==> src/rtl/ballot_pkg.sv <==
// Shared types and constants for the ballot collector.
// State encoding, vote count and the vote-index map.
package ballot_pkg;

    typedef enum logic [1:0] {
        IDLE,
        COLLECT,
        EVAL,
        DONE
    } state_t;

    localparam int NUM_VOTES = 5;

    localparam logic [2:0] IDX_S2 = 3'd0;
    localparam logic [2:0] IDX_S1 = 3'd1;
    localparam logic [2:0] IDX_S0 = 3'd2;
    localparam logic [2:0] IDX_T  = 3'd3;
    localparam logic [2:0] IDX_P  = 3'd4;

endpackage

==> src/rtl/sat_counter.sv <==
// Saturating up-counter used for the pass/fail tallies.
// Ports: clk, rst_n (async, active-low), inc, count[W-1:0].
module sat_counter #(
    parameter int W = 8
) (
    input  logic         clk,
    input  logic         rst_n,
    input  logic         inc,
    output logic [W-1:0] count
);

    always_ff @(posedge clk or negedge rst_n) begin
        if (!rst_n) begin
            count <= '0;
        end else if (inc && (count != '1)) begin
            count <= count + 1'b1;
        end
    end

endmodule

==> src/rtl/ballot_collector.sv <==
// Collects five serial votes for the voting block, samples its decision.
// Ports: start/abort control, vote_valid/vote_in/vote_ready handshake,
//   g from voting block, registered votes s2..p, busy, ballot_done,
//   result, pass_count/fail_count tallies, sticky timeout_err.
module ballot_collector
    import ballot_pkg::*;
#(
    parameter int TIMEOUT = 1000,
    parameter int CNT_W   = 8
) (
    input  logic             clk,
    input  logic             rst_n,
    input  logic             start,
    input  logic             abort,
    input  logic             vote_valid,
    input  logic             vote_in,
    output logic             vote_ready,
    input  logic             g,
    output logic             s2,
    output logic             s1,
    output logic             s0,
    output logic             t,
    output logic             p,
    output logic             busy,
    output logic             ballot_done,
    output logic             result,
    output logic [CNT_W-1:0] pass_count,
    output logic [CNT_W-1:0] fail_count,
    output logic             timeout_err
);

    localparam int TMR_W = (TIMEOUT > 2) ? $clog2(TIMEOUT) : 1;
    localparam logic [TMR_W-1:0] TMR_LAST = TMR_W'(TIMEOUT - 1);

    state_t           state;
    state_t           state_n;
    logic [2:0]       idx;
    logic [TMR_W-1:0] timer;

    logic in_collect;
    logic in_eval;
    logic accept;
    logic tmo;
    logic sample;
    logic pass_inc;
    logic fail_inc;

    assign in_collect = (state == COLLECT);
    assign in_eval    = (state == EVAL);

    // abort outranks a vote presented in the same cycle
    assign accept = in_collect & vote_valid & ~abort;

    // an acceptance on the final silent cycle resets the timer instead
    assign tmo = in_collect & ~abort & ~vote_valid & (timer == TMR_LAST);

    assign sample   = in_eval & ~abort;
    assign pass_inc = sample & g;
    assign fail_inc = sample & ~g;

    assign vote_ready  = in_collect;
    assign busy        = (state != IDLE);
    assign ballot_done = (state == DONE);

    always_ff @(posedge clk or negedge rst_n) begin
        if (!rst_n) begin
            state <= IDLE;
        end else begin
            state <= state_n;
        end
    end

    always_comb begin
        state_n = state;
        unique case (state)
            IDLE: begin
                if (start) state_n = COLLECT;
            end
            COLLECT: begin
                if (abort) begin
                    state_n = IDLE;
                end else if (accept && (idx == IDX_P)) begin
                    state_n = EVAL;
                end else if (tmo) begin
                    state_n = IDLE;
                end
            end
            EVAL: begin
                state_n = abort ? IDLE : DONE;
            end
            DONE: begin
                state_n = IDLE;
            end
            default: state_n = IDLE;
        endcase
    end

    always_ff @(posedge clk or negedge rst_n) begin
        if (!rst_n) begin
            {s2, s1, s0, t, p} <= '0;
            idx                <= '0;
            timer              <= '0;
            result             <= 1'b0;
            timeout_err        <= 1'b0;
        end else begin
            unique case (state)
                IDLE: begin
                    if (start) begin
                        {s2, s1, s0, t, p} <= '0;
                        idx                <= '0;
                        timer              <= '0;
                        timeout_err        <= 1'b0;
                    end
                end
                COLLECT: begin
                    if (abort) begin
                        {s2, s1, s0, t, p} <= '0;
                    end else if (accept) begin
                        case (idx)
                            IDX_S2:  s2 <= vote_in;
                            IDX_S1:  s1 <= vote_in;
                            IDX_S0:  s0 <= vote_in;
                            IDX_T:   t  <= vote_in;
                            IDX_P:   p  <= vote_in;
                            default: ;
                        endcase
                        idx   <= idx + 3'd1;
                        timer <= '0;
                    end else if (tmo) begin
                        {s2, s1, s0, t, p} <= '0;
                        timeout_err        <= 1'b1;
                    end else begin
                        timer <= timer + 1'b1;
                    end
                end
                EVAL: begin
                    if (abort) begin
                        {s2, s1, s0, t, p} <= '0;
                    end else begin
                        result <= g;
                    end
                end
                DONE: ;
                default: ;
            endcase
        end
    end

    sat_counter #(.W(CNT_W)) u_pass (
        .clk   (clk),
        .rst_n (rst_n),
        .inc   (pass_inc),
        .count (pass_count)
    );

    sat_counter #(.W(CNT_W)) u_fail (
        .clk   (clk),
        .rst_n (rst_n),
        .inc   (fail_inc),
        .count (fail_count)
    );

endmodule

==> config.mk <==
export PLATFORM = asap7
export DESIGN_NAME = ballot_collector
export DESIGN_NICKNAME = d
export VERILOG_FILES = /design/src/rtl/ballot_pkg.sv /design/src/rtl/sat_counter.sv /design/src/rtl/ballot_collector.sv
export SDC_FILE = /design/constraint.sdc
export NUM_CORES = 1
export LEC_CHECK = 0
export BUFFER_PORTS_ARGS = -buffer_cell BUFx3_ASAP7_75t_R
export CAP_MARGIN = 20
export CORE_MARGIN = 1
export CORE_UTILIZATION = 30
export CORNER = TC
export DETAILED_ROUTE_END_ITERATION = 8
export PLACE_DENSITY = 0.48
export SLEW_MARGIN = 25
export SYNTH_ARGS = -nofsm -noshare
export SYNTH_HDL_FRONTEND = slang
export SYNTH_SLANG_ARGS = --single-unit
==> constraint.sdc <==
# times in ps, capacitances in fF
create_clock -name clk -period 440 [get_ports clk]
set_input_delay 66 -clock clk [delete_from_list [all_inputs] [get_ports clk]]
set_output_delay 66 -clock clk [all_outputs]
set_load 0.5 [all_outputs]
==> results of run 1 <==
[registers in the layout, indices dropped and copies added (netlist names)]
register	cells
timer	10
u_fail.count	8
u_pass.count	8
idx	3
state	2
p	1
result	1
s0	1
s1	1
s2	1
t	1
timeout_err	1
[kinds of logic after synthesis]
family | Yosys count | share of synthesized area [%]
AND/OR/NAND/NOR | 81 | 24.96
AO/OA/AOI/OAI | 44 | 15.95
buffers and inverters | 40 | 6.205
flip-flops | 38 | 47.89
other | 1 | 0.1454
XOR/XNOR | 9 | 4.847
[worst max-delay path, cell delays in order (launching register included)]
cell,delay [ps]
DFFASRHQNx1,102
INVx1,44
AND2x2,39
BUFx3,20
[worst max path at each step]
stage | start | endpoint | slack, ps | cells after the start
global route | state[0]$_DFFE_PN0P_ | vote_ready | 103 | 3
finish | state[0]$_DFFE_PN0P_ | vote_ready | 115 | 3
global placement | state[0]$_DFFE_PN0P_ | u_fail.count[6]$_DFFE_PN0P_ | 142 | 5
CTS | state[0]$_DFFE_PN0P_ | vote_ready | 114 | 3
floorplan | timer[0]$_DFFE_PN0P_ | timer[9]$_DFFE_PN0P_ | 153 | 5
detailed placement | state[0]$_DFFE_PN0P_ | u_fail.count[5]$_DFFE_PN0P_ | 139 | 5
[layout make-up]
| cell class | count | area share, % |
|---|---|---|
| clock buffer | 8 | 2.200 |
| timing repair buffer | 32 | 7.541 |
| tie | 38 | 4.478 |
| tap | 72 | 5.656 |
| sequential | 38 | 38.81 |
| inverter | 36 | 4.242 |
| multi-input combinational | 134 | 37.08 |
[power groups by stage]
| stage | clock network (mW) | logic, mW | registers [mW] |
|---|---|---|---|
| after floorplan | 0 | 0.0739 | 0.0984 |
| after global placement | 0 | 0.0872 | 0.104 |
| after detailed placement | 0 | 0.0866 | 0.104 |
| after CTS | 0.0670 | 0.0872 | 0.102 |
| after global routing | 0.0701 | 0.0918 | 0.103 |
| final | 0.0645 | 0.0861 | 0.102 |
[layer usage]
metal / vias to the layer above / share of wire [%] / global-route usage (%) / routed length, microns
M1: 830 / - / - / -
M2: 1181 / 45 / 11.77 / 259
M3: 111 / 45 / 9.055 / 258
M4: 17 / 7.0 / 1.765 / 40
M5: 0 / 2.3 / 1.150 / 13
M6: 0 / 0 / 0 / 0
M7: - / 0 / 0 / 0
[layout by cell type (no fill, tap or decap), drive strengths merged]
| cell type | instances |
|---|---|
| XOR2 | 2 |
| AOI21 | 4 |
| OA211 | 2 |
| AND4 | 5 |
| OA22 | 1 |
| OR4 | 10 |
| AO21 | 13 |
| OR2 | 6 |
| OAI21 | 10 |
| AND3 | 12 |
| XNOR2 | 7 |
| AO22 | 5 |
| AO32 | 2 |
| OA21 | 6 |
| NAND2 | 6 |
| BUF | 40 |
| OR3 | 13 |
| NOR2 | 12 |
| OR5 | 4 |
| AND2 | 12 |
| INV | 36 |
| AO221 | 1 |
| DFFASRHQN | 38 |
| AND5 | 1 |
| TIEHI | 38 |
[stage by stage]
step / setup WS (ps) / utilization, %
2_1_floorplan: 153.3 / -
3_3_place_gp: 141.7 / 37.59
3_5_place_dp: 138.9 / 37.59
4_1_cts: 113.7 / 38.44
5_1_grt: 102.8 / 38.44
6_report: 115.4 / 38.44
==> results.yml, run 1 <==
status:
  status: "finished, final reports clean"
yosys:
  synth_top_area_share_pct: 47.89
  ys.flop_type: "DFFASRHQNx1"
  ys_ff_latch: 38
  avgSynthCellArea_sq_um: 0.1412
  ys_types: 27
  async_flop_share_pct: 100.0
  synth_area_leaders: "DFFASRHQNx1, INVx1, OAI21x1"
  yosys.area.top_type: "DFFASRHQNx1"
  yosysWarningCount: 1
  synth.most_common_cell: "DFFASRHQNx1"
  netlist_area_sq_um: 30.08
  synthTopCellsByCount: "DFFASRHQNx1, INVx1, AO21x1, OR3x1"
  synth_cells: 213
  ys_seq_area_share_pct: 47.89
sta:
  hold_violations: 0
  setup_tns_ps: 0
  finalCritPeriodShare_pct: 73.77
  drv_slew: 0
  clock.fmax_mhz: 3081
  grt_setup_unrepaired: "no"
  worstMarginPinSlew_ps: 121.4
  setup_viol: 0
  hold-worst-slack_ps: 20.59
  skew_ps: 4.243
  fin_crit_ps: 324.6
  relSlewSlack_pct: 62.08
routing:
  viasPerCell: 5.975
  initialDrtViolationCount: 75
  detail_route.first_pass.iterations: 4
  wire_per_inst_microns: 1.595
  vias: 2139
  drt-total-wl_microns: 571
  ant_nets: 0
  drcViolationCount: 0
die:
  initial_core_util_pct: 31.14
  dieArea_sq_um: 144.3
  die_h_microns: 12.01
  die_w_microns: 12.01
  rows: 36
  io_pins: 33
  coreArea_sq_um: 96.58
global_routing:
  grt_pass1_vias: 1918
  grt_pass1_wl_microns: 925
  grt_max_degree: 39
  grt_use_total_pct: 4.838
  grt-ovfl-total: 0
finish:
  final_nets: 292
  num_antenna_cells: 0
  finalInstanceArea_sq_um: 37.12
  multi_input_area_sq_um: 13.76
  post_layout_nonfiller_instances: 358
  layout-drive-gt1-share_pct: 26.22
  seq_area_sq_um: 14.41
  fillCellCount: 510
  area_growth_pct: 23.41
power_and_ir_drop:
  p_sw_share_pct: 38.23
  p_switching_uw: 96.51
  finalPower_uw: 252.5
  pwr-share-clk_pct: 25.6
  p_leak_nw: 27.19
  ir_drop_mv: 1.683
  pwr-share-seq_pct: 40.3
  p_comb_share_pct: 34.1
  cell_internal_pwr_uw: 155.9
  power_density_nw_per_um2: 6801
cts:
  cts.sinks: 38
  cts_made_buffers: 5
  tritoncts: "done"
  clock_latency_ps: 53
  htreeDepth: 2
  cts_buffer_depth: 2
  postCtsResizedCells: 0
  cts_setup_buffers: 0
  clk_transition_reported_paths_ps: 35
  hold_buffers: 0
  root_buffer: "BUFx2"
setup_path:
  r2r_slack_ps: 132
  cp-start-kind: "flip-flop"
  timing.rr.start: "state[0]$_DFFE_PN0P_"
  path_max_fanout: 12
  crit_arrival_ps: 259
  worstRegToRegCells: 5
  critPathKind: "flip-flop to output port"
  cp.required_ps: 374
  end_kind: "output port"
  r2r_end: "u_fail.count[2]$_DFFE_PN0P_"
hold_path:
  hp-class: "input pin to asynchronous set/reset pin"
place:
  place_congestion: 0.5211
  io_buffers: 32
  dpl_cell_area_sq_um: 36.30
  dp_hpwl_microns: 420.7
  place_inst: 350
job:
  cap_violations: 0
(Power assumes the default switching activity.)
==> inputs of run 2 (changes only) <==
==> constraint.sdc (replaced) <==
# times in ps, capacitances in fF
create_clock -name clk -period 320 [get_ports clk]
set_input_delay 48 -clock clk [delete_from_list [all_inputs] [get_ports clk]]
set_output_delay 48 -clock clk [all_outputs]
set_load 0.5 [all_outputs]
==> run 2 against run 1 <==
  * Global-route usage is 0.31 points higher
  * Clock skew increased by 0.90 ps
  * Critical path type is now flip-flop to flip-flop
  * Highest routed layer unchanged
  * Core utilization increased by 0.36 points
  * Via count increased by 1.4%
  * Register-to-register slack got worse by 100 ps
  * Cell area is 0.94% higher
==> results.yml, run 2 (synthesized netlist as in run 1, its figures left out) <==
finish:
  final_nets: 296
  post_layout_nonfiller_instances: 362
  fillCellCount: 519
  final_cell_mix: "DFFASRHQNx1, TIEHIx1, INVx1, BUFx3"
  largest_register_ffs: 10
  regMostFlops: "timer"
  num_antenna_cells: 0
  layout-drive-gt1-share_pct: 27.24
  area_growth_pct: 24.57
  fin_util_pct: 38.80
  top_regs: "timer (10), u_fail.count (8), u_pass.count (8)"
place:
  io_buffers: 32
  place_congestion: 0.5268
  dp_hpwl_microns: 436.2
  place_inst: 354
job:
  cap_violations: 0
sta:
  worstMarginPinSlew_ps: 118.5
  hold_violations: 0
  hold-worst-slack_ps: 3.817
  finalCritPeriodShare_pct: 90.91
  grt_setup_unrepaired: "no"
  relSlewSlack_pct: 62.98
  clock.fmax_mhz: 3437
  setup_viol: 0
  skew_ps: 5.143
  drv_slew: 0
  setup_tns_ps: 0
  fin_crit_ps: 290.9
setup_path:
  critPathKind: "flip-flop to flip-flop"
  r2r_end: "timer[9]$_DFFE_PN0P_"
  timing.rr.start: "timer[2]$_DFFE_PN0P_"
  path_max_fanout: 5
  crit_arrival_ps: 329
  worstRegToRegCells: 5
  cp.required_ps: 358
  r2r_slack_ps: 29
  cp-start-kind: "flip-flop"
  end_kind: "flip-flop"
cts:
  clk_transition_reported_paths_ps: 36
  clock_latency_ps: 53
  tritoncts: "done"
  cts.sinks: 38
  postCtsResizedCells: 0
  htreeDepth: 2
  hold_buffers: 0
  root_buffer: "BUFx2"
  cts_buffer_depth: 2
  cts_setup_buffers: 0
  cts_made_buffers: 5
power_and_ir_drop:
  cell_internal_pwr_uw: 220.6
  p_leak_nw: 27.74
  p_comb_share_pct: 38.5
  p_sw_share_pct: 38.18
  p_switching_uw: 136.3
  pwr-share-seq_pct: 36.6
  ir_drop_mv: 2.225
  power_density_nw_per_um2: 9524
  pwr-share-clk_pct: 24.9
routing:
  initialDrtViolationCount: 32
  detail_route.first_pass.iterations: 2
  ant_nets: 0
  drcViolationCount: 0
  viasPerCell: 5.992
  drt-total-wl_microns: 598
  wire_per_inst_microns: 1.652
  vias: 2169
global_routing:
  grt_pass1_wl_microns: 986
  grt-ovfl-total: 0
  grt_max_degree: 39
  grt_use_total_pct: 5.151
  grt_pass1_vias: 2073
hold_path:
  hp-class: "input pin to asynchronous set/reset pin"
die:
  rows: 36
  die_h_microns: 12.01
  io_pins: 33
  initial_core_util_pct: 31.14
  die_w_microns: 12.01
  dieArea_sq_um: 144.3
  coreArea_sq_um: 96.58
status:
  status: "finished, final reports clean"
==> run 2: cell types whose count changed in the layout (fill, tap and decap cells not counted) <==
cell and delta:
BUFx3 +4
==> run 2: per-layer routing <==
layer | track usage [%] | part of all wire, % | vias up | routed length (microns)
M1 | - | - | 838 | -
M2 | 12.27 | 47 | 1234 | 279
M3 | 9.888 | 45 | 78 | 271
M4 | 1.846 | 5.4 | 19 | 32
M5 | 1.235 | 2.3 | 0 | 14
M6 | 0 | 0 | 0 | 0
M7 | 0 | 0 | - | 0
==> run 2: per-stage QoR <==
stage	total power, mW	setup slack [ps]	instance area, sq um
floorplan	0.2369	33.29	31.70
global placement	0.2723	36.73	36.65
detailed placement	0.2724	35.88	36.65
CTS	0.3614	29.41	37.47
global route	0.3740	23.72	37.47
finish	0.3569	29.08	37.47
==> run 2: how the worst max path moves through the flow <==
stage	startpoint	end	slack (ps)	cells after the start
after floorplan	timer[0]$_DFFE_PN0P_	timer[9]$_DFFE_PN0P_	33	5
after global placement	timer[2]$_DFFE_PN0P_	timer[9]$_DFFE_PN0P_	37	5
after detailed placement	timer[2]$_DFFE_PN0P_	timer[9]$_DFFE_PN0P_	36	5
after CTS	timer[2]$_DFFE_PN0P_	timer[9]$_DFFE_PN0P_	29	5
after global routing	timer[2]$_DFFE_PN0P_	timer[9]$_DFFE_PN0P_	24	5
final	timer[2]$_DFFE_PN0P_	timer[9]$_DFFE_PN0P_	29	5
==> run 2: layout make-up <==
type	count	area [sq um]	share of cell area (%)
timing repair buffer	36	3.149	8.405
tie	38	1.662	4.436
tap	72	2.100	5.603
sequential	38	14.41	38.44
multi-input combinational	134	13.76	36.73
inverter	36	1.575	4.202
clock buffer	8	0.8165	2.179
==> run 2: worst max-delay path, stage by stage, from the launching register on <==
cell	delay, ps
DFFASRHQNx1	77
OR4x1	46
OR4x1	52
OR4x1	47
XOR2x2	37
AND2x4	18
==> run 2: power groups by stage <==
stage	clock (mW)	combinational (mW)	sequential [mW]
final	0.0888	0.137	0.131
after CTS	0.0922	0.138	0.131
after global placement	0	0.138	0.135
after detailed placement	0	0.138	0.135
after global routing	0.0967	0.145	0.132
after floorplan	0	0.102	0.135
